This design was run with a modified .lib file in place of the original IHP SG13G2 PDK's. Gate delays, capacitances and power were changed (see the excerpt below), so these are not the results of the original IHP SG13G2. The PDK's .lef, .gds and wire RC files are unchanged.

File: config.mk
export PLATFORM = ihp-sg13g2
export DESIGN_NAME = controle_jogo
export DESIGN_NICKNAME = d
export VERILOG_FILES = /design/src/rtl/controle_jogo_pkg.sv /design/src/rtl/controle_jogo_detector_borda.sv /design/src/rtl/controle_jogo.sv
export SDC_FILE = /design/constraint.sdc
export NUM_CORES = 1
export LEC_CHECK = 0
export ABC_CLOCK_PERIOD_IN_PS = 1500
export BUFFER_PORTS_ARGS = -buffer_cell sg13g2_buf_4
export CAP_MARGIN = 20
export CORE_MARGIN = 24
export CORE_UTILIZATION = 48
export CTS_CLUSTER_SIZE = 5
export DETAILED_ROUTE_END_ITERATION = 8
export LIB_FILES = /design/modified/sg13g2_stdcell_typ_1p20V_25C.lib
export PLACE_DENSITY = 0.88
export SETUP_SLACK_MARGIN = 0.1
export SYNTH_ARGS = -nofsm -noshare
export SYNTH_HDL_FRONTEND = slang
export SYNTH_SLANG_ARGS = --single-unit
File: constraint.sdc
create_clock -name clock -period 1.5 [get_ports clock]
set_input_delay 0.15 -clock clock [delete_from_list [all_inputs] [get_ports clock]]
set_output_delay 0.15 -clock clock [all_outputs]
set_load 0.02 [all_outputs]
File: src/rtl/controle_jogo_pkg.sv
// rtl/controle_jogo_pkg.sv - shared types and limits for the game controller
// Contents: FSM state enum, selection limits, register widths.
package controle_jogo_pkg;

  typedef enum logic [2:0] {
    S_DESLIGADO  = 3'd0,
    S_PREPARACAO = 3'd1,
    S_ATQ_COL    = 3'd2,
    S_ATQ_LIN    = 3'd3,
    S_FIM        = 3'd4
  } estado_t;

  localparam int MAPA_MAX  = 3;
  localparam int COORD_MAX = 4;
  localparam int TIROS_W   = 4;
  localparam int COORD_W   = 3;

endpackage

File: src/rtl/controle_jogo_detector_borda.sv
// rtl/controle_jogo_detector_borda.sv - button synchronizer, optional debounce, rising-edge pulse
// Optional feature: DEBOUNCE_EN (level filter between synchronizer and edge detector)
// Ports:
//   clock, reset_n : clock and asynchronous active-low reset
//   botao_i        : raw button, asynchronous to clock
//   pulso_o        : one-cycle pulse per accepted press
module detector_borda #(
  parameter int DEBOUNCE_CICLOS = 16
) (
  input  logic clock,
  input  logic reset_n,
  input  logic botao_i,
  output logic pulso_o
);

  if (DEBOUNCE_CICLOS < 1) begin : g_cfg_invalida
    $error("DEBOUNCE_CICLOS must be at least 1");
  end

  logic sync1_q, sync2_q;
  // Tracks when sync2_q holds a real sample rather than its reset value.
  logic vld1_q, vld2_q;
  logic nivel;
  logic anterior_q;
  // Set only after a genuine low level is seen, so a button held through
  // reset release cannot generate a press.
  logic armado_q;

  always_ff @(posedge clock or negedge reset_n) begin
    if (!reset_n) begin
      sync1_q <= 1'b0;
      sync2_q <= 1'b0;
      vld1_q  <= 1'b0;
      vld2_q  <= 1'b0;
    end else begin
      sync1_q <= botao_i;
      sync2_q <= sync1_q;
      vld1_q  <= 1'b1;
      vld2_q  <= vld1_q;
    end
  end

`ifdef DEBOUNCE_EN
  localparam int CNT_W = $clog2(DEBOUNCE_CICLOS + 1);
  logic [CNT_W-1:0] cnt_q;
  logic             filtro_q;

  // The filtered level follows sync2_q only after it has differed for
  // DEBOUNCE_CICLOS consecutive cycles; any bounce restarts the count.
  always_ff @(posedge clock or negedge reset_n) begin
    if (!reset_n) begin
      cnt_q    <= '0;
      filtro_q <= 1'b0;
    end else if (sync2_q == filtro_q) begin
      cnt_q <= '0;
    end else if (cnt_q == CNT_W'(DEBOUNCE_CICLOS - 1)) begin
      cnt_q    <= '0;
      filtro_q <= sync2_q;
    end else begin
      cnt_q <= cnt_q + CNT_W'(1);
    end
  end

  assign nivel = filtro_q;
`else
  assign nivel = sync2_q;
`endif

  always_ff @(posedge clock or negedge reset_n) begin
    if (!reset_n) begin
      anterior_q <= 1'b0;
      armado_q   <= 1'b0;
    end else begin
      anterior_q <= nivel;
      if (vld2_q && !sync2_q) begin
        armado_q <= 1'b1;
      end
    end
  end

  assign pulso_o = nivel & ~anterior_q & armado_q;

endmodule

File: src/rtl/controle_jogo.sv
// rtl/controle_jogo.sv - game-mode FSM: power, map selection, shot entry, game over
// Optional feature: DEBOUNCE_EN (button debounce inside detector_borda)
// Ports:
//   clock, reset_n                 : clock and asynchronous active-low reset
//   botao_liga, botao_confirma     : raw buttons, asynchronous to clock
//   chaves[2:0]                    : switch value for map or coordinate entry
//   DESLIGADO, PREPARACAO, ATAQUE  : registered mode outputs, at most one high
//   mapa, coordColuna, coordLinha  : registered selections for the display
//   tiros[3:0]                     : shots remaining
//   tiro_valido                    : one-cycle pulse per completed shot
//   fim_jogo                       : high while the game is over
module controle_jogo
  import controle_jogo_pkg::*;
#(
  parameter int NUM_TIROS       = 10,
  parameter int DEBOUNCE_CICLOS = 16
) (
  input  logic               clock,
  input  logic               reset_n,
  input  logic               botao_liga,
  input  logic               botao_confirma,
  input  logic [COORD_W-1:0] chaves,
  output logic               DESLIGADO,
  output logic               PREPARACAO,
  output logic               ATAQUE,
  output logic [COORD_W-1:0] mapa,
  output logic [COORD_W-1:0] coordColuna,
  output logic [COORD_W-1:0] coordLinha,
  output logic [TIROS_W-1:0] tiros,
  output logic               tiro_valido,
  output logic               fim_jogo
);

  if (NUM_TIROS < 1 || NUM_TIROS > 15) begin : g_cfg_invalida
    $error("NUM_TIROS must be in 1..15");
  end

  logic pulso_liga, pulso_conf;

  detector_borda #(.DEBOUNCE_CICLOS(DEBOUNCE_CICLOS)) u_borda_liga (
    .clock   (clock),
    .reset_n (reset_n),
    .botao_i (botao_liga),
    .pulso_o (pulso_liga)
  );

  detector_borda #(.DEBOUNCE_CICLOS(DEBOUNCE_CICLOS)) u_borda_conf (
    .clock   (clock),
    .reset_n (reset_n),
    .botao_i (botao_confirma),
    .pulso_o (pulso_conf)
  );

  estado_t            estado_q, estado_d;
  logic [COORD_W-1:0] mapa_q, mapa_d, col_q, col_d, lin_q, lin_d;
  logic [TIROS_W-1:0] tiros_q, tiros_d;
  logic               valido_q, valido_d;
  logic               desl_q, desl_d, prep_q, prep_d, atq_q, atq_d, fim_q, fim_d;

  always_comb begin
    estado_d = estado_q;
    mapa_d   = mapa_q;
    col_d    = col_q;
    lin_d    = lin_q;
    tiros_d  = tiros_q;
    valido_d = 1'b0;

    // Power has priority: a simultaneous confirm is simply dropped.
    if (pulso_liga) begin
      estado_d = (estado_q == S_DESLIGADO) ? S_PREPARACAO : S_DESLIGADO;
    end else if (pulso_conf) begin
      case (estado_q)
        S_PREPARACAO: begin
          if (chaves <= COORD_W'(MAPA_MAX)) begin
            mapa_d   = chaves;
            tiros_d  = TIROS_W'(NUM_TIROS);
            estado_d = S_ATQ_COL;
          end
        end
        S_ATQ_COL: begin
          if (chaves <= COORD_W'(COORD_MAX)) begin
            col_d    = chaves;
            estado_d = S_ATQ_LIN;
          end
        end
        S_ATQ_LIN: begin
          if (chaves <= COORD_W'(COORD_MAX)) begin
            lin_d    = chaves;
            valido_d = 1'b1;
            tiros_d  = (tiros_q != '0) ? tiros_q - TIROS_W'(1) : '0;
            estado_d = (tiros_d == '0) ? S_FIM : S_ATQ_COL;
          end
        end
        S_FIM:   estado_d = S_PREPARACAO;
        default: estado_d = estado_q;
      endcase
    end

    // Mode flags are decoded from the next state so they register together
    // with the state itself.
    desl_d = (estado_d == S_DESLIGADO);
    prep_d = (estado_d == S_PREPARACAO);
    atq_d  = (estado_d == S_ATQ_COL) || (estado_d == S_ATQ_LIN);
    fim_d  = (estado_d == S_FIM);
  end

  always_ff @(posedge clock or negedge reset_n) begin
    if (!reset_n) begin
      estado_q <= S_DESLIGADO;
      mapa_q   <= '0;
      col_q    <= '0;
      lin_q    <= '0;
      tiros_q  <= '0;
      valido_q <= 1'b0;
      desl_q   <= 1'b1;
      prep_q   <= 1'b0;
      atq_q    <= 1'b0;
      fim_q    <= 1'b0;
    end else begin
      estado_q <= estado_d;
      mapa_q   <= mapa_d;
      col_q    <= col_d;
      lin_q    <= lin_d;
      tiros_q  <= tiros_d;
      valido_q <= valido_d;
      desl_q   <= desl_d;
      prep_q   <= prep_d;
      atq_q    <= atq_d;
      fim_q    <= fim_d;
    end
  end

  assign DESLIGADO   = desl_q;
  assign PREPARACAO  = prep_q;
  assign ATAQUE      = atq_q;
  assign fim_jogo    = fim_q;
  assign mapa        = mapa_q;
  assign coordColuna = col_q;
  assign coordLinha  = lin_q;
  assign tiros       = tiros_q;
  assign tiro_valido = valido_q;

endmodule

File: ihp-sg13g2_excerpts/config.mk
# Excerpt of ihp-sg13g2/config.mk
# A value set with ?= is a default, which the design's own settings replace.
export DONT_USE_CELLS += \
sg13g2_lgcp_1 \
sg13g2_sighold \
sg13g2_slgcp_1 \
sg13g2_dfrbp_2
export IO_PLACER_V ?= Metal2
export IO_PLACER_H ?= Metal3
export MIN_ROUTING_LAYER    ?= Metal2
export MAX_ROUTING_LAYER    ?= Metal5
File: ihp-sg13g2_excerpts/tech.lef
# Excerpt of ihp-sg13g2/lef/sg13g2_tech.lef
LAYER Metal1
  TYPE ROUTING ;
  DIRECTION HORIZONTAL ;
  PITCH 0.42 ;
  WIDTH 0.16 ;
END Metal1
LAYER Metal2
  TYPE ROUTING ;
  DIRECTION VERTICAL ;
  PITCH 0.48 ;
  WIDTH 0.20 ;
END Metal2
LAYER Metal3
  TYPE ROUTING ;
  DIRECTION HORIZONTAL ;
  PITCH 0.42 ;
  WIDTH 0.20 ;
END Metal3
LAYER Metal4
  TYPE ROUTING ;
  DIRECTION VERTICAL ;
  PITCH 0.48 ;
  WIDTH 0.20 ;
END Metal4
LAYER Metal5
  TYPE ROUTING ;
  DIRECTION HORIZONTAL ;
  PITCH 0.42 ;
  WIDTH 0.20 ;
END Metal5
# Excerpt of ihp-sg13g2/lef/sg13g2_stdcell.lef
SITE CoreSite
  CLASS CORE ;
  SIZE 0.48 BY 3.78 ;
END CoreSite
File: ihp-sg13g2_excerpts/setRC.tcl
# Excerpt of ihp-sg13g2/setRC.tcl
# kohm/um and pF/um, for estimates until the routed wires are extracted.
set_layer_rc -layer Metal2 -resistance 2.53519E-03 -capacitance 1.69121E-04
set_layer_rc -layer Metal3 -resistance 1.54329E-03 -capacitance 1.82832E-04
set_layer_rc -layer Metal4 -resistance 6.31424E-04 -capacitance 1.66454E-04
set_layer_rc -layer Metal5 -resistance 6.84051E-04 -capacitance 8.57431E-05
set_wire_rc -signal -resistance 2.07259E-03 -capacitance 1.73072E-04
set_wire_rc -clock -resistance 2.48603E-03 -capacitance 1.44812E-04
File: ihp-sg13g2_excerpts/modified/cells.lib
/* modified .lib: these are not the original PDK's values */
/* Excerpt of the modified library that the flow read. Cells: for some kinds of gate, the type with
   the most instances after synthesis (run 1). Some cells of the worst setup path after layout (run
   1) are included. Delay tables are given for some arcs of that path, cut to the rows and columns
   near its slews and loads. Further tables are examples, with their first few index points only.
   Other cells, attributes and tables are omitted. */
/* /design/modified/sg13g2_stdcell_typ_1p20V_25C.lib (modified) */
library (sg13g2_stdcell_typ_1p20V_25C) {
  delay_model : table_lookup;
  capacitive_load_unit (1,pf);
  leakage_power_unit : "1pW";
  time_unit : "1ns";
  voltage_unit : "1V";
  nom_voltage : 1.2;
  power_lut_template (POWER_7x7ds1) {
    variable_1 : input_transition_time;
    variable_2 : total_output_net_capacitance;
  }
  lu_table_template (TIMING_DELAY_7x7ds1) {
    variable_1 : input_net_transition;
    variable_2 : total_output_net_capacitance;
  }
  power_lut_template (passive_POWER_7x1ds1) {
    variable_1 : input_transition_time;
  }
  cell (sg13g2_a21o_1) {
    area : 12.7008;
    cell_leakage_power : 125.054;
    pin (X) {
      direction : "output";
      function : "((A1*A2)+B1)";
      timing () {
        related_pin : "A1";
        timing_sense : positive_unate;
        timing_type : combinational;
        cell_rise (TIMING_DELAY_7x7ds1) {
          index_1 ("0.0186, 0.0966");
          index_2 ("0.001, 0.0234");
          values ( \
            "0.0985378, 0.184781", \
            "0.142304, 0.2287" \
          );
        }
      }
    }
    pin (A1) {
      direction : "input";
      capacitance : 0.00274476;
      rise_capacitance : 0.00273708;
      fall_capacitance : 0.00275244;
    }
    pin (A2) {
      direction : "input";
      capacitance : 0.00283541;
      rise_capacitance : 0.0028799;
      fall_capacitance : 0.00279091;
    }
    pin (B1) {
      direction : "input";
      capacitance : 0.00265795;
      rise_capacitance : 0.00272292;
      fall_capacitance : 0.00259298;
    }
  }
  cell (sg13g2_and2_1) {
    area : 9.072;
    cell_leakage_power : 176.141;
    pin (X) {
      direction : "output";
      function : "(A*B)";
      timing () {
        related_pin : "A";
        timing_sense : positive_unate;
        timing_type : combinational;
        cell_rise (TIMING_DELAY_7x7ds1) {
          index_1 ("0.0186, 0.0966");
          index_2 ("0.001, 0.0234");
          values ( \
            "0.110054, 0.224236", \
            "0.163489, 0.279287" \
          );
        }
      }
    }
    pin (A) {
      direction : "input";
      capacitance : 0.00200862;
      rise_capacitance : 0.00201005;
      fall_capacitance : 0.00200718;
    }
    pin (B) {
      direction : "input";
      capacitance : 0.00200353;
      rise_capacitance : 0.00204571;
      fall_capacitance : 0.00196136;
    }
  }
  cell (sg13g2_buf_1) {
    area : 7.2576;
    pin (X) {
      direction : "output";
      function : "A";
      timing () {
        related_pin : "A";
        timing_sense : positive_unate;
        timing_type : combinational;
        cell_fall (TIMING_DELAY_7x7ds1) {
          index_1 ("0.174, 0.3294");
          index_2 ("0.001, 0.0234");
          values ( \
            "0.168674, 0.261542", \
            "0.21236, 0.311342" \
          );
        }
      }
    }
    pin (A) {
      direction : "input";
      capacitance : 0.00201442;
      rise_capacitance : 0.00204053;
      fall_capacitance : 0.0019883;
    }
  }
  cell (sg13g2_buf_4) {
    area : 14.5152;
    cell_leakage_power : 303.619;
    pin (X) {
      direction : "output";
      function : "A";
    }
    pin (A) {
      direction : "input";
      capacitance : 0.00329491;
      rise_capacitance : 0.00343469;
      fall_capacitance : 0.00315515;
    }
  }
  cell (sg13g2_dfrbpq_1) {
    area : 48.9888;
    cell_leakage_power : 525.831;
    pin (Q) {
      direction : "output";
      function : "IQ";
    }
    pin (CLK) {
      direction : "input";
      capacitance : 0.00268659;
      rise_capacitance : 0.00288027;
      fall_capacitance : 0.00246063;
      internal_power () {
        rise_power (passive_POWER_7x1ds1) {
          index_1 ("0.0186, 0.0966, 0.174");
          values ( \
            "0.0109363, 0.0105539, 0.01058" \
          );
        }
      }
    }
    pin (D) {
      direction : "input";
      capacitance : 0.00137703;
      rise_capacitance : 0.00136724;
      fall_capacitance : 0.00138683;
    }
    pin (RESET_B) {
      direction : "input";
      capacitance : 0.00493406;
      rise_capacitance : 0.00494369;
      fall_capacitance : 0.00492603;
    }
    ff (IQ,IQN) {
      clear : "RESET_B'";
      clocked_on : "CLK";
      next_state : "D";
    }
  }
  cell (sg13g2_dfrbpq_2) {
    area : 50.8032;
    pin (Q) {
      direction : "output";
      function : "IQ";
      timing () {
        related_pin : "CLK";
        timing_sense : non_unate;
        timing_type : rising_edge;
        cell_fall (TIMING_DELAY_7x7ds1) {
          index_1 ("0.0186, 0.0966, 0.174");
          index_2 ("0.001, 0.0468");
          values ( \
            "0.233514, 0.320837", \
            "0.286122, 0.373344", \
            "0.321563, 0.408778" \
          );
        }
      }
    }
    pin (CLK) {
      direction : "input";
      capacitance : 0.00269569;
      rise_capacitance : 0.0028897;
      fall_capacitance : 0.00246934;
    }
    pin (D) {
      direction : "input";
      capacitance : 0.00138058;
      rise_capacitance : 0.00137093;
      fall_capacitance : 0.00139024;
    }
    pin (RESET_B) {
      direction : "input";
      capacitance : 0.0049768;
      rise_capacitance : 0.00498685;
      fall_capacitance : 0.00496843;
    }
    ff (IQ,IQN) {
      clear : "RESET_B'";
      clocked_on : "CLK";
      next_state : "D";
    }
  }
  cell (sg13g2_inv_1) {
    area : 5.4432;
    cell_leakage_power : 71.8236;
    pin (Y) {
      direction : "output";
      function : "!(A)";
      timing () {
        related_pin : "A";
        timing_sense : negative_unate;
        timing_type : combinational;
        cell_rise (TIMING_DELAY_7x7ds1) {
          index_1 ("0.0186, 0.0966");
          index_2 ("0.001, 0.0234, 0.039");
          values ( \
            "0.0333148, 0.137533, 0.207582", \
            "0.0645301, 0.206354, 0.279194" \
          );
        }
      }
    }
    pin (A) {
      direction : "input";
      capacitance : 0.00240866;
      rise_capacitance : 0.00245213;
      fall_capacitance : 0.0023652;
    }
  }
  cell (sg13g2_mux2_1) {
    area : 18.144;
    cell_leakage_power : 310.387;
    pin (X) {
      direction : "output";
      function : "(!S*A0)+(S*A1)";
      timing () {
        related_pin : "A0";
        timing_sense : positive_unate;
        timing_type : combinational;
        cell_rise (TIMING_DELAY_7x7ds1) {
          index_1 ("0.0186, 0.0966, 0.174");
          index_2 ("0.001, 0.0234");
          values ( \
            "0.0902045, 0.170837", \
            "0.130753, 0.211765", \
            "0.158346, 0.240378" \
          );
        }
      }
      internal_power () {
        related_pin : "S";
        rise_power (POWER_7x7ds1) {
          index_1 ("0.0186, 0.0966");
          index_2 ("0.001, 0.0234, 0.039");
          values ( \
            "0.008986, 0.0093628, 0.00939002", \
            "0.00889558, 0.00925326, 0.00931108" \
          );
        }
      }
    }
    pin (A0) {
      direction : "input";
      capacitance : 0.00230786;
      rise_capacitance : 0.0023431;
      fall_capacitance : 0.00227261;
    }
    pin (A1) {
      direction : "input";
      capacitance : 0.00239423;
      rise_capacitance : 0.00242933;
      fall_capacitance : 0.00235913;
    }
    pin (S) {
      direction : "input";
      capacitance : 0.00419176;
      rise_capacitance : 0.00423017;
      fall_capacitance : 0.00415334;
    }
  }
  cell (sg13g2_nand2_1) {
    area : 7.2576;
    cell_leakage_power : 108.057;
    pin (Y) {
      direction : "output";
      function : "!(A*B)";
    }
    pin (A) {
      direction : "input";
      capacitance : 0.00265506;
      rise_capacitance : 0.00269343;
      fall_capacitance : 0.00261668;
    }
    pin (B) {
      direction : "input";
      capacitance : 0.00273987;
      rise_capacitance : 0.00284835;
      fall_capacitance : 0.00263138;
    }
  }
  cell (sg13g2_nand3_1) {
    area : 9.072;
    pin (Y) {
      direction : "output";
      function : "!(A*B*C)";
      timing () {
        related_pin : "B";
        timing_sense : negative_unate;
        timing_type : combinational;
        cell_fall (TIMING_DELAY_7x7ds1) {
          index_1 ("0.0966, 0.174, 0.3294");
          index_2 ("0.001, 0.0234");
          values ( \
            "0.0935751, 0.263217", \
            "0.113796, 0.300441", \
            "0.14106, 0.364062" \
          );
        }
      }
    }
    pin (A) {
      direction : "input";
      capacitance : 0.00264939;
      rise_capacitance : 0.00268248;
      fall_capacitance : 0.0026163;
    }
    pin (B) {
      direction : "input";
      capacitance : 0.00276873;
      rise_capacitance : 0.00286572;
      fall_capacitance : 0.00267174;
    }
    pin (C) {
      direction : "input";
      capacitance : 0.00274084;
      rise_capacitance : 0.00285223;
      fall_capacitance : 0.00262944;
    }
  }
  cell (sg13g2_nor2_2) {
    area : 10.8864;
    pin (Y) {
      direction : "output";
      function : "!(A+B)";
      timing () {
        related_pin : "A";
        timing_sense : negative_unate;
        timing_type : combinational;
        cell_rise (TIMING_DELAY_7x7ds1) {
          index_1 ("0.0966, 0.174");
          index_2 ("0.001, 0.0234");
          values ( \
            "0.0897012, 0.195764", \
            "0.106664, 0.229844" \
          );
        }
      }
    }
    pin (A) {
      direction : "input";
      capacitance : 0.00429446;
      rise_capacitance : 0.00426062;
      fall_capacitance : 0.00432829;
    }
    pin (B) {
      direction : "input";
      capacitance : 0.0041472;
      rise_capacitance : 0.00425583;
      fall_capacitance : 0.00403856;
    }
  }
  cell (sg13g2_nor3_1) {
    area : 9.072;
    cell_leakage_power : 66.5589;
    pin (Y) {
      direction : "output";
      function : "!(A+B+C)";
    }
    pin (A) {
      direction : "input";
      capacitance : 0.00222813;
      rise_capacitance : 0.0021979;
      fall_capacitance : 0.00225835;
    }
    pin (B) {
      direction : "input";
      capacitance : 0.00223647;
      rise_capacitance : 0.00222936;
      fall_capacitance : 0.00224359;
    }
    pin (C) {
      direction : "input";
      capacitance : 0.00214508;
      rise_capacitance : 0.00220237;
      fall_capacitance : 0.00208779;
    }
  }
  cell (sg13g2_o21ai_1) {
    area : 9.072;
    cell_leakage_power : 116.509;
    pin (Y) {
      direction : "output";
      function : "!((A1+A2)*B1)";
      timing () {
        related_pin : "A1";
        timing_sense : negative_unate;
        timing_type : combinational;
        cell_rise (TIMING_DELAY_7x7ds1) {
          index_1 ("0.0186, 0.0966, 0.174");
          index_2 ("0.001, 0.0234, 0.039");
          values ( \
            "0.0641678, 0.214682, 0.317745", \
            "0.0915344, 0.245791, 0.349125", \
            "0.109329, 0.272414, 0.376127" \
          );
        }
      }
      internal_power () {
        related_pin : "B1";
        rise_power (POWER_7x7ds1) {
          index_1 ("0.0186, 0.0966");
          index_2 ("0.001, 0.0234");
          values ( \
            "0.00170888, 0.00222709", \
            "0.00155412, 0.00198893" \
          );
        }
      }
    }
    pin (A1) {
      direction : "input";
      capacitance : 0.00279839;
      rise_capacitance : 0.00287527;
      fall_capacitance : 0.0027215;
    }
    pin (A2) {
      direction : "input";
      capacitance : 0.0027727;
      rise_capacitance : 0.00292786;
      fall_capacitance : 0.00261754;
    }
    pin (B1) {
      direction : "input";
      capacitance : 0.00266399;
      rise_capacitance : 0.00273868;
      fall_capacitance : 0.0025893;
    }
  }
  cell (sg13g2_or4_1) {
    area : 14.5152;
    cell_leakage_power : 111.698;
    pin (X) {
      direction : "output";
      function : "(A+B+C+D)";
      timing () {
        related_pin : "D";
        timing_sense : positive_unate;
        timing_type : combinational;
        cell_fall (TIMING_DELAY_7x7ds1) {
          index_1 ("0.0186, 0.0966");
          index_2 ("0.001, 0.0234");
          values ( \
            "0.236405, 0.382098", \
            "0.279848, 0.426135" \
          );
        }
      }
    }
    pin (A) {
      direction : "input";
      capacitance : 0.00194089;
      rise_capacitance : 0.00195076;
      fall_capacitance : 0.00193101;
    }
    pin (B) {
      direction : "input";
      capacitance : 0.00187286;
      rise_capacitance : 0.00189919;
      fall_capacitance : 0.00184654;
    }
    pin (C) {
      direction : "input";
      capacitance : 0.00184829;
      rise_capacitance : 0.00188653;
      fall_capacitance : 0.00181007;
    }
    pin (D) {
      direction : "input";
      capacitance : 0.00178672;
      rise_capacitance : 0.00186493;
      fall_capacitance : 0.00170851;
    }
  }
  cell (sg13g2_tiehi) {
    area : 7.2576;
    cell_leakage_power : 80.1312;
    pin (L_HI) {
      direction : "output";
      function : "1";
    }
  }
}
# results with the modified .lib
---- Use of the excerpt's cells after synthesis (run 1) ----
instances and area
  cell                           number  total area (sq um)
  dfrbpq_1                       31      1518.7
  o21ai_1                        8       72.6
  inv_1                          8       43.5
  nand2_1                        6       43.5
  mux2_1                         5       90.7
  nor3_1                         5       45.4
  and2_1                         4       36.3
  nand3_1                        4       36.3
  a21o_1                         3       38.1
  or4_1                          2       29.0
  buf_4                          1       14.5
  nor2_2                         1       10.9
  tiehi                          1       7.3
  types not in the excerpt (12)  28      306.6
  total                          107     2293.4

---- Cell delays on the worst setup path of the routed design (run 1) ----
Extracted parasitics: loads include the wires, and delays are computed at the effective capacitance, not at the whole load.
launch
  kind .................................... register to register
  clock arrival at the launching flip-flop .. 0.3876 ns
arcs
  cell      timing arc  edge in and out  wire delay to the input (ns)  input slew (ns)  fanout  output load (pF)  arc delay (ns)
  dfrbpq_2  CLK -> Q    rise -> fall     0.0000                        0.0849           4       0.0148            0.3043
  nand2b_1  A_N -> Y    fall -> fall     0.0002                        0.0499           2       0.0127            0.1484
  nor2_2    A -> Y      fall -> rise     0.0002                        0.1059           2       0.0072            0.1214
  nand3_1   B -> Y      rise -> fall     0.0000                        0.1002           6       0.0202            0.2405
  buf_1     A -> X      fall -> fall     0.0002                        0.2298           2       0.0075            0.2120
  or4_1     D -> X      fall -> fall     0.0001                        0.0619           1       0.0037            0.2783
  nand3_1   B -> Y      fall -> rise     0.0000                        0.0748           1       0.0047            0.0727
end of the path
  arrival time ............................ 1.7661 ns
  required time ........................... 1.7192 ns
  slack ................................... -0.0470 ns

# results with the modified .lib
==> metrics.log, run 1 <==
INFO  metric setup.worst_path.start = estado_q[2]
INFO  metric starting_density_of_the_core = 51.63%
INFO  metric period_needed = 1.547 ns
INFO  metric leakage = 0.1359 uW
INFO  metric startpoint_type = flop
INFO  metric post-route-period-util = 103.1%
INFO  metric grt_antenna_before_repair = 0
INFO  metric crit_chain = nand2b_1 -> nor2_2 -> nand3_1 -> buf_1 -> or4_1 -> nand3_1
INFO  metric cts.clk_slew.worst_paths = 0.08 ns
INFO  metric share_of_cells_above_drive_strength_1 = 32.76%
INFO  metric synth_top_area_share = 66.22%
INFO  metric power.density_cell_area = 718.6 mW/mm^2
INFO  metric grtUsageTotal = 4.685%
INFO  metric critical_path_required = 1.72 ns
INFO  metric finalSetupViolCount = 5
INFO  metric row_count = 17
INFO  metric die_area = 0.01372 mm^2
INFO  metric cts_made_buffers = 9
INFO  metric min-delay-path-class = in2reg
INFO  metric worstSetupEndpointType = flop
INFO  metric ys_ff_latch = 31
INFO  metric setup-tns-final = -0.08336 ns
INFO  metric timing.critical_path.buf_inv = 1
INFO  metric post-place-cells = 150
INFO  metric routedWlPerCell = 26.17 um
INFO  metric outcome = finished, violations left
INFO  metric first_global_vias = 1041
INFO  metric gp_congestion = 0.5156
INFO  metric worst_path_dominant_cell_family = simple AND/OR/NAND/NOR gates
INFO  metric port_bufs = 24
INFO  metric report.final.hold_viol_count = 0
INFO  metric routed_via_density = 5.954
INFO  metric route.layer.metal2.wl = 2.623 mm
INFO  metric ctsRootBufferMaster = sg13g2_buf_2
INFO  metric drv_fanout = 0
INFO  metric postSynth.topFlopCell = sg13g2_dfrbpq_1
INFO  metric core_area = 0.004442 mm^2
INFO  metric clock_skew = 0.01353 ns
INFO  metric ys.warnings.count = 1
INFO  metric critical-path-top-cell-by-count = sg13g2_nand3_1
INFO  metric dr.max_layer_used = Metal4
INFO  metric diodes = 0
INFO  metric finalNetCount = 182
INFO  metric failing_checks = negative setup slack
INFO  metric rr_startpoint = estado_q[2]
INFO  metric synthToLayoutAreaGrowth = 34.34%
INFO  metric first_pass_grt_wire_length = 6.876 mm
INFO  metric design.portCount = 25
INFO  metric arrival_time_at_the_worst_endpoint = 1.77 ns
INFO  metric vias = 1036
INFO  metric drc = 0
INFO  metric cts_sinks = 31
INFO  metric tightestPinTransition = 0.3829 ns
INFO  metric grt_setup_unrepaired = yes
INFO  metric ys_types = 25
INFO  metric layout_commonest_cell = sg13g2_dfrbpq_1
INFO  metric synth_largest_area_cell = sg13g2_dfrbpq_1
INFO  metric drt_first_pass_iters = 4
INFO  metric final_max_slew_viol_count = 0
INFO  metric grt_overflow = 0
INFO  metric timing.max_cap.violations = 0
INFO  metric max_stage_delay = 0.30 ns
INFO  metric tritoncts_clock_tree = built
INFO  metric synth.top_cells.by_area = sg13g2_dfrbpq_1 66%, sg13g2_mux2_1 4.0%, sg13g2_o21ai_1 3.2%
INFO  metric largest_fanout_on_the_critical_path = 6
INFO  metric routed_wirelength = 4.554 mm
INFO  metric number_of_design_rule_violations_left_by_the_first_detailed_router_iteration = 76
INFO  metric fin_util = 69.36%
INFO  metric syn-mean-instance-area = 21.43 um^2
INFO  metric worst_hold_startpoint = chaves[2]
INFO  metric worst_slew_margin_rel = 84.73%
INFO  metric fin_total_pwr = 2214 uW
INFO  metric setup.worst_path.class = reg2reg
INFO  metric source_to_sink_clock_delay_at_the_later_pin_of_the_worst_skew_pair = 0.39 ns
INFO  metric dpl.hpwl = 3.297 mm
INFO  metric layoutNonFillerInstCount = 174
INFO  metric metal4_length = 234 um
INFO  metric number_of_buffers_on_the_longest_clock_path = 2
INFO  metric final_cell_mix = 27 x sg13g2_dfrbpq_1, 26 x sg13g2_buf_1, 24 x sg13g2_buf_4
INFO  metric achievable-frequency = 646.4 MHz
INFO  metric mappedNetlistArea = 0.002293 mm^2
INFO  metric largest_net_degree_at_the_start_of_global_routing = 9
INFO  metric synth_cells = 107
INFO  metric die_height = 117.1 um
INFO  metric floorplan.tapcells = 0
INFO  metric die_x = 117.1 um
INFO  metric route.metal3.wl = 1.697 mm
INFO  metric synth_seq_area_share = 66.22%
INFO  metric cts-htree-levels = 3
INFO  metric slowest_stage = sg13g2_dfrbpq_2
INFO  metric final_antenna_net_count = 0
INFO  metric vdd.ir_drop.worst = 4.247 mV
INFO  metric synth_fp_nets = 114
INFO  metric final_critical_path_setup_slack = -0.04698 ns
[layer usage]
layer   GRT usage [%]  vias up
Metal1              -      528
Metal2          12.62      467
Metal3          6.397       41
Metal4         0.5415        0
Metal5              0        -
[timing repair]
item                       in CTS  in global routing
cloned                          0                  0
setup buffers                   6                  6
resized for setup               5                 17
hold buffers                    2                  0
hold endpoints to repair        2                  0
setup endpoints to repair      17                 22
pin swaps                      12                  9
[kinds of logic (layout without fill, tap and decap cells)]
family | count (synthesis) | count (layout) | share of synthesized area (%)
AND/OR/NAND/NOR | 44 | 44 | 18.12
multiplexers | 8 | 8 | 6.566
other | 1 | 1 | 0.3165
AO/OA/AOI/OAI | 13 | 13 | 5.854
flip-flops | 31 | 31 | 66.22
buffers and inverters | 10 | 77 | 2.927
[Yosys cell counts (3+ instances only)]
cell type        count
sg13g2_a21o_1        3
sg13g2_and2_1        4
sg13g2_dfrbpq_1     31
sg13g2_inv_1         8
sg13g2_mux2_1        5
sg13g2_mux2_2        3
sg13g2_nand2_1       6
sg13g2_nand2b_1      4
sg13g2_nand3_1       4
sg13g2_nand3b_1      3
sg13g2_nor2_1        5
sg13g2_nor3_1        5
sg13g2_nor4_1        3
sg13g2_o21ai_1       8
[report_power, final]
group          switching, uW  internal, uW
clock network            174           180
registers               49.7          1270
logic                    220           321
total                    444          1770
[per-stage QoR]
step | setup WS (ns) | hold WS [ns] | cell area [um^2]
3_5_place_dp | -0.05565 | 0.2605 | 2771
3_3_place_gp | 0.04013 | 0.2622 | 2771
4_1_cts | 0.03212 | 0.03148 | 2957
5_1_grt | -0.1479 | 0.01160 | 3081
6_report | -0.04698 | 0.05232 | 3081
2_1_floorplan | 0.1122 | 0.1951 | 2293
[worst paths after layout]
kind | to | slack [ns] | cells past startpoint
worst min-delay path | coordColuna[2] | 0.05 | 2
max in group asynchronous | mapa[1] | 0.89 | 2
min in group asynchronous | ATAQUE | 0.07 | 1
worst max register to register | tiros[1] | -0.05 | 6
worst max-delay path | tiros[1] | -0.05 | 6
worst min register to register | u_borda_conf.nivel | 0.29 | 0
[layout make-up]
class                      instances  area (um^2)
clock buffer                       9        81.65
clock inverter                     1        5.443
fill                             197         1361
inverter                           8        45.36
multi-input combinational         65        753.0
sequential                        31         1526
tie                                1        7.258
timing repair buffer              59        662.3
[state kept, by name, summed over array words and instances (netlist names), 3 cells and up]
| register | cells |
|---|---|
| estado_q | 3 |
| tiros | 4 |
| mapa | 3 |
| coordColuna | 3 |
| coordLinha | 3 |
Note: power is estimated with default switching activity, not from simulation.
==> inputs of run 2 (changes only) <==
--- a/config.mk
+++ b/config.mk
@@ -15,6 +15,7 @@
 export LIB_FILES = /design/modified/sg13g2_stdcell_typ_1p20V_25C.lib
 export PLACE_DENSITY = 0.88
 export SETUP_SLACK_MARGIN = 0.1
+export SKIP_CTS_REPAIR_TIMING = 1
 export SYNTH_ARGS = -nofsm -noshare
 export SYNTH_HDL_FRONTEND = slang
 export SYNTH_SLANG_ARGS = --single-unit
# results with the modified .lib
==> metrics.log, run 2 (synthesis results as in run 1) <==
INFO  metric layout_commonest_cell = sg13g2_dfrbpq_1
INFO  metric diodes = 0 (unchanged)
INFO  metric gp_congestion = 0.5156 (unchanged)
INFO  metric tightestPinTransition = 0.3516 ns (-0.03134 ns)
INFO  metric dpl.hpwl = 3.297 mm (unchanged)
INFO  metric first_global_vias = 1011 (-2.9%)
INFO  metric power.density_cell_area = 731.1 mW/mm^2 (+1.7%)
INFO  metric minimum_setup_slack_among_reg_to_reg_paths = -0.06 ns (about the same)
INFO  metric die_height = 117.1 um (unchanged)
INFO  metric drc = 0 (unchanged)
INFO  metric die_x = 117.1 um (unchanged)
INFO  metric crit_chain = nand3b_1 -> buf_2 -> nand2b_1 -> o21ai_1 -> and2_1 -> and3_1
INFO  metric number_of_design_rule_violations_left_by_the_first_detailed_router_iteration = 76 (unchanged)
INFO  metric core_area = 0.004442 mm^2 (unchanged)
INFO  metric floorplan.tapcells = 0 (unchanged)
INFO  metric report.final.hold_viol_count = 0 (unchanged)
INFO  metric outcome = finished, violations left
INFO  metric routed_via_density = 6.000 (+0.77%)
INFO  metric largest_fanout_on_the_critical_path = 4 (-2)
INFO  metric finalSetupViolCount = 3 (-2)
INFO  metric layoutNonFillerInstCount = 170 (-2.3%)
INFO  metric starting_density_of_the_core = 51.63% (unchanged)
INFO  metric slowest_stage = sg13g2_dfrbpq_1
INFO  metric fin_area = 0.003001 mm^2 (-2.6%)
INFO  metric startpoint_type = flop
INFO  metric drt_first_pass_iters = 4 (unchanged)
INFO  metric grt_overflow = 0 (unchanged)
INFO  metric clock_skew = 0.008989 ns (-0.004546 ns)
INFO  metric routedWlPerCell = 26.73 um (+2.1%)
INFO  metric tritoncts_clock_tree = built
INFO  metric cts-htree-levels = 3 (unchanged)
INFO  metric synthToLayoutAreaGrowth = 30.85%
INFO  metric placement.setup.worst_slack = -0.05565 ns (unchanged)
INFO  metric final_cell_mix = 30 x sg13g2_dfrbpq_1, 25 x sg13g2_buf_1, 24 x sg13g2_buf_4
INFO  metric period_needed = 1.558 ns (+0.01126 ns)
INFO  metric die_area = 0.01372 mm^2 (unchanged)
INFO  metric first_pass_grt_wire_length = 6.566 mm (-4.5%)
INFO  metric ctsRootBufferMaster = sg13g2_buf_2
INFO  metric critical_path_required = 1.71 ns (about the same)
INFO  metric design.portCount = 25 (unchanged)
INFO  metric worst_slew_margin_rel = 85.98% (+1.2 points)
INFO  metric grt_antenna_before_repair = 0 (unchanged)
INFO  metric grtUsageTotal = 4.449% (-0.24 points)
INFO  metric min-delay-path-class = in2reg
INFO  metric failing_checks = negative setup slack
INFO  metric largest_register_ff_count = 4 (unchanged)
INFO  metric worstSetupEndpointType = flop
INFO  metric leakage = 0.1387 uW (+2.1%)
INFO  metric final_max_slew_viol_count = 0 (unchanged)
INFO  metric number_of_buffers_on_the_longest_clock_path = 2 (unchanged)
INFO  metric fin_util = 67.57% (-1.8 points)
INFO  metric max_stage_delay = 0.29 ns (about the same)
INFO  metric timing.max_cap.violations = 0 (unchanged)
INFO  metric cts_sinks = 31 (unchanged)
INFO  metric hold-worst-slack = 0.06170 ns (+0.009386 ns)
INFO  metric drv_fanout = 0 (unchanged)
INFO  metric setup.worst_path.class = reg2reg
INFO  metric finalNetCount = 178 (-2.2%)
INFO  metric routed_wirelength = 4.544 mm (-0.22%)
INFO  metric vdd.ir_drop.worst = 3.934 mV (-7.4%)
INFO  metric post-route-period-util = 103.9% (+0.75 points)
INFO  metric cts.clk_slew.worst_paths = 0.08 ns (about the same)
INFO  metric row_count = 17 (unchanged)
INFO  metric grt_setup_unrepaired = yes
INFO  metric arrival_time_at_the_worst_endpoint = 1.76 ns (about the same)
INFO  metric share_of_cells_above_drive_strength_1 = 27.65% (-5.1 points)
INFO  metric final_antenna_net_count = 0 (unchanged)
INFO  metric placed_area = 0.002771 mm^2 (unchanged)
INFO  metric port_bufs = 24 (unchanged)
INFO  metric cts_made_buffers = 9 (unchanged)
INFO  metric final_critical_path_setup_slack = -0.05824 ns (-0.01126 ns)
INFO  metric post-place-cells = 150 (unchanged)
INFO  metric achievable-frequency = 641.8 MHz (-0.72%)
INFO  metric largest_net_degree_at_the_start_of_global_routing = 9 (unchanged)
INFO  metric source_to_sink_clock_delay_at_the_later_pin_of_the_worst_skew_pair = 0.38 ns (about the same)
INFO  metric vias = 1020 (-1.5%)
## run 2: cell count changes in the layout (fill, tap and decap cells not counted), sizes merged
cell	before	now
buf	66	62
## run 2: cell type report
cell class                      count  area [um^2]
Fill cell                         213         1441
Timing Repair Buffer               55        613.3
Sequential cell                    31         1520
Clock buffer                        9        81.65
Tie cell                            1        7.258
Clock inverter                      1        5.443
Multi-Input combinational cell     65        727.6
Inverter                            8        45.36
## run 2: through the flow
stage                     power, uW  setup TNS [ns]
after floorplan                1533               0
after global placement         1824               0
after detailed placement       1845        -0.06781
after CTS                      2181         -0.1920
after global routing           2281          -1.312
final                          2194        -0.07671
## run 2: path summary, 6_finish.rpt
kind / start / endpoint / cells after the start
setup reg to reg: u_borda_conf.nivel / fim_jogo / 6
max in group asynchronous: reset_n / mapa[1] / 2
hold reg to reg: u_borda_conf.sync1_q / u_borda_conf.nivel / 0
hold / removal: chaves[2] / coordColuna[2] / 2
min in group asynchronous: reset_n / ATAQUE / 1
setup / recovery: u_borda_conf.nivel / fim_jogo / 6
## run 2: power breakdown
part	internal, uW	switching, uW	total, uW
clock network	180	168	348
registers	1270	50.5	1320
logic	311	217	529
## run 2: critical path, delay by kind of cell (launching register included)
kind                   cells  cell delay (ns)
AOI/OAI and AO/OA          1             0.15
buffers and inverters      1             0.22
DFF                        1             0.29
and+or+nand+nor            4             0.73
## run 2: metal layers
| layer | GRT usage, % | routed length [um] | vias to the layer above |
|---|---|---|---|
| Metal1 | - | - | 521 |
| Metal2 | 12.15 | 2515 | 458 |
| Metal3 | 6.216 | 1721 | 41 |
| Metal4 | 0.1692 | 307 | 0 |
| Metal5 | 0 | 0 | - |
==> inputs of run 3 (changes only) <==
--- a/config.mk
+++ b/config.mk
@@ -13,7 +13,7 @@
 export CTS_CLUSTER_SIZE = 5
 export DETAILED_ROUTE_END_ITERATION = 8
 export LIB_FILES = /design/modified/sg13g2_stdcell_typ_1p20V_25C.lib
-export PLACE_DENSITY = 0.88
+export PLACE_DENSITY = 0.86
 export SETUP_SLACK_MARGIN = 0.1
 export SKIP_CTS_REPAIR_TIMING = 1
 export SYNTH_ARGS = -nofsm -noshare
# results with the modified .lib
==> metrics.log, run 3 (synthesis results as in run 1) <==
INFO  metric outcome = finished, violations left
INFO  metric failing_checks = negative setup slack
INFO  metric final_cell_mix = 31 x sg13g2_dfrbpq_1, 27 x sg13g2_buf_1, 24 x sg13g2_buf_4
INFO  metric rr_worst_depth = 7 (+1)
INFO  metric seq_area = 0.001519 mm^2 (-0.12%)
INFO  metric grt_use_metal4 = 0.1015% (-0.068 points)
INFO  metric design.portCount = 25 (unchanged)
INFO  metric setup.worst_path.class = reg2reg
INFO  metric final_max_slew_viol_count = 0 (unchanged)
INFO  metric largest_net_degree_at_the_start_of_global_routing = 9 (unchanged)
INFO  metric fin_util = 68.95% (+1.4 points)
INFO  metric worstSetupEndpointType = flop
INFO  metric finalNetCount = 183 (+2.8%)
INFO  metric port_bufs = 24 (unchanged)
INFO  metric finalSetupViolCount = 8 (+5)
INFO  metric core_area = 0.004442 mm^2 (unchanged)
INFO  metric gp_congestion = 0.5126 (-0.58%)
INFO  metric grt_overflow = 0 (unchanged)
INFO  metric achievable-frequency = 630.3 MHz (-1.8%)
INFO  metric post-route-period-util = 105.8% (+1.9 points)
INFO  metric cts.clk_slew.worst_paths = 0.09 ns (about the same)
INFO  metric minimum_setup_slack_among_reg_to_reg_paths = -0.09 ns (-0.03 ns)
INFO  metric largest_fanout_on_the_critical_path = 5 (+1)
INFO  metric timing.max_cap.violations = 0 (unchanged)
INFO  metric r2r_end = tiros[1]
INFO  metric tritoncts_clock_tree = built
INFO  metric worst_slew_margin_rel = 86.37% (+0.40 points)
INFO  metric grt-busiest-layer = Metal2
INFO  metric cts-htree-levels = 3 (unchanged)
INFO  metric number_of_design_rule_violations_left_by_the_first_detailed_router_iteration = 112 (+47%)
INFO  metric floorplan.tapcells = 0 (unchanged)
INFO  metric critical_path_required = 1.73 ns (+0.02 ns)
INFO  metric grt_antenna_before_repair = 0 (unchanged)
INFO  metric synthToLayoutAreaGrowth = 33.54%
INFO  metric vias = 1007 (-1.3%)
INFO  metric routed_via_density = 5.754 (-4.1%)
INFO  metric n_fill_cell = 189 (-11%)
INFO  metric die_area = 0.01372 mm^2 (unchanged)
INFO  metric period_needed = 1.587 ns (+0.02831 ns)
INFO  metric row_count = 17 (unchanged)
INFO  metric ctsRootBufferMaster = sg13g2_buf_2
INFO  metric tightestPinTransition = 0.3417 ns (-0.009916 ns)
INFO  metric die_height = 117.1 um (unchanged)
INFO  metric layoutNonFillerInstCount = 175 (+2.9%)
INFO  metric die_x = 117.1 um (unchanged)
INFO  metric routed_wirelength = 4.398 mm (-3.2%)
INFO  metric dpl.hpwl = 3.090 mm (-6.3%)
INFO  metric vdd.ir_drop.worst = 5.806 mV (+48%)
INFO  metric leakage = 0.1362 uW (-1.8%)
INFO  metric share_of_cells_above_drive_strength_1 = 25.14% (-2.5 points)
INFO  metric drc = 0 (unchanged)
INFO  metric cts_made_buffers = 9 (unchanged)
INFO  metric global_route_metal3_utilization = 6.838% (+0.62 points)
INFO  metric layout_commonest_cell = sg13g2_dfrbpq_1
INFO  metric multiInputGateArea = 727.6 um^2 (unchanged)
INFO  metric min-delay-path-class = in2async
INFO  metric cts_sinks = 31 (unchanged)
INFO  metric rr_startpoint = u_borda_conf.nivel
INFO  metric final_antenna_net_count = 0 (unchanged)
INFO  metric drv_fanout = 0 (unchanged)
INFO  metric drt_first_pass_iters = 4 (unchanged)
INFO  metric first_global_vias = 995 (-1.6%)
INFO  metric post-place-cells = 147 (-2.0%)
INFO  metric clock_skew = 0.01614 ns (+0.007149 ns)
INFO  metric grt_setup_unrepaired = yes
INFO  metric final_critical_path_setup_slack = -0.08655 ns (-0.02831 ns)
INFO  metric number_of_buffers_on_the_longest_clock_path = 2 (unchanged)
INFO  metric startpoint_type = flop
INFO  metric starting_density_of_the_core = 51.63% (unchanged)
INFO  metric first_pass_grt_wire_length = 6.436 mm (-2.0%)
INFO  metric largest_register_ff_count = 4 (unchanged)
INFO  metric grtUsageTotal = 4.346% (-0.10 points)
INFO  metric metal2_usage = 10.93% (-1.2 points)
INFO  metric diodes = 0 (unchanged)
INFO  metric arrival_time_at_the_worst_endpoint = 1.81 ns (+0.05 ns)
INFO  metric source_to_sink_clock_delay_at_the_later_pin_of_the_worst_skew_pair = 0.39 ns (about the same)
INFO  metric power.density_cell_area = 716.2 mW/mm^2 (-2.0%)
INFO  metric routedWlPerCell = 25.13 um (-6.0%)
INFO  metric report.final.hold_viol_count = 0 (unchanged)
-- run 3: how the worst max path moves through the flow --
stage	end	cells after the start	slack (ns)	start
global route	tiros[3]	6	-0.19	u_borda_conf.anterior_q
finish	tiros[1]	7	-0.09	u_borda_conf.nivel
detailed placement	fim_jogo	6	0.03	u_borda_conf.nivel
CTS	fim_jogo	6	-0.03	u_borda_conf.nivel
global placement	coordLinha[2]	6	0.04	chaves[0]
floorplan	tiros[1]	6	0.11	u_borda_conf.nivel
-- run 3: area by class of cell --
| type | instances | area share (%) |
|---|---|---|
| tie | 1 | 0.2370 |
| multi-input combinational | 65 | 23.76 |
| sequential | 31 | 49.59 |
| clock inverter | 1 | 0.1777 |
| inverter | 8 | 1.481 |
| timing repair buffer | 60 | 22.10 |
| clock buffer | 9 | 2.666 |
-- run 3: report_power, final --
group / total (uW) / switching (uW) / internal (uW)
Clock: 350 / 170 / 180
Sequential: 1320 / 57.1 / 1270
Combinational: 519 / 204 / 315
-- run 3: worst max-delay path, stage by stage, from the launching register on --
cell	delay [ns]
sg13g2_dfrbpq_1	0.29
sg13g2_nand3b_1	0.19
sg13g2_nor2_2	0.13
sg13g2_nand3_1	0.25
sg13g2_buf_1	0.22
sg13g2_buf_1	0.15
sg13g2_o21ai_1	0.10
sg13g2_nand3_1	0.09
-- run 3: through the flow --
step,setup slack (ns),hold WS [ns],area (um^2),total power (uW),setup TNS (ns)
after floorplan,0.1122,0.1951,2293,1533,0
after global placement,0.03588,0.2625,2749,1817,0
after detailed placement,0.02900,0.2655,2749,1832,0
after CTS,-0.02803,-0.1299,2836,2165,-0.02803
after global routing,-0.1861,0.01367,3063,2278,-1.342
final,-0.08655,0.06545,3063,2194,-0.2628
-- run 3: metal layers --
| metal | wire length, um | vias up |
|---|---|---|
| Metal1 | - | 532 |
| Metal2 | 2450 | 443 |
| Metal3 | 1768 | 32 |
| Metal4 | 179 | 0 |
| Metal5 | 0 | - |
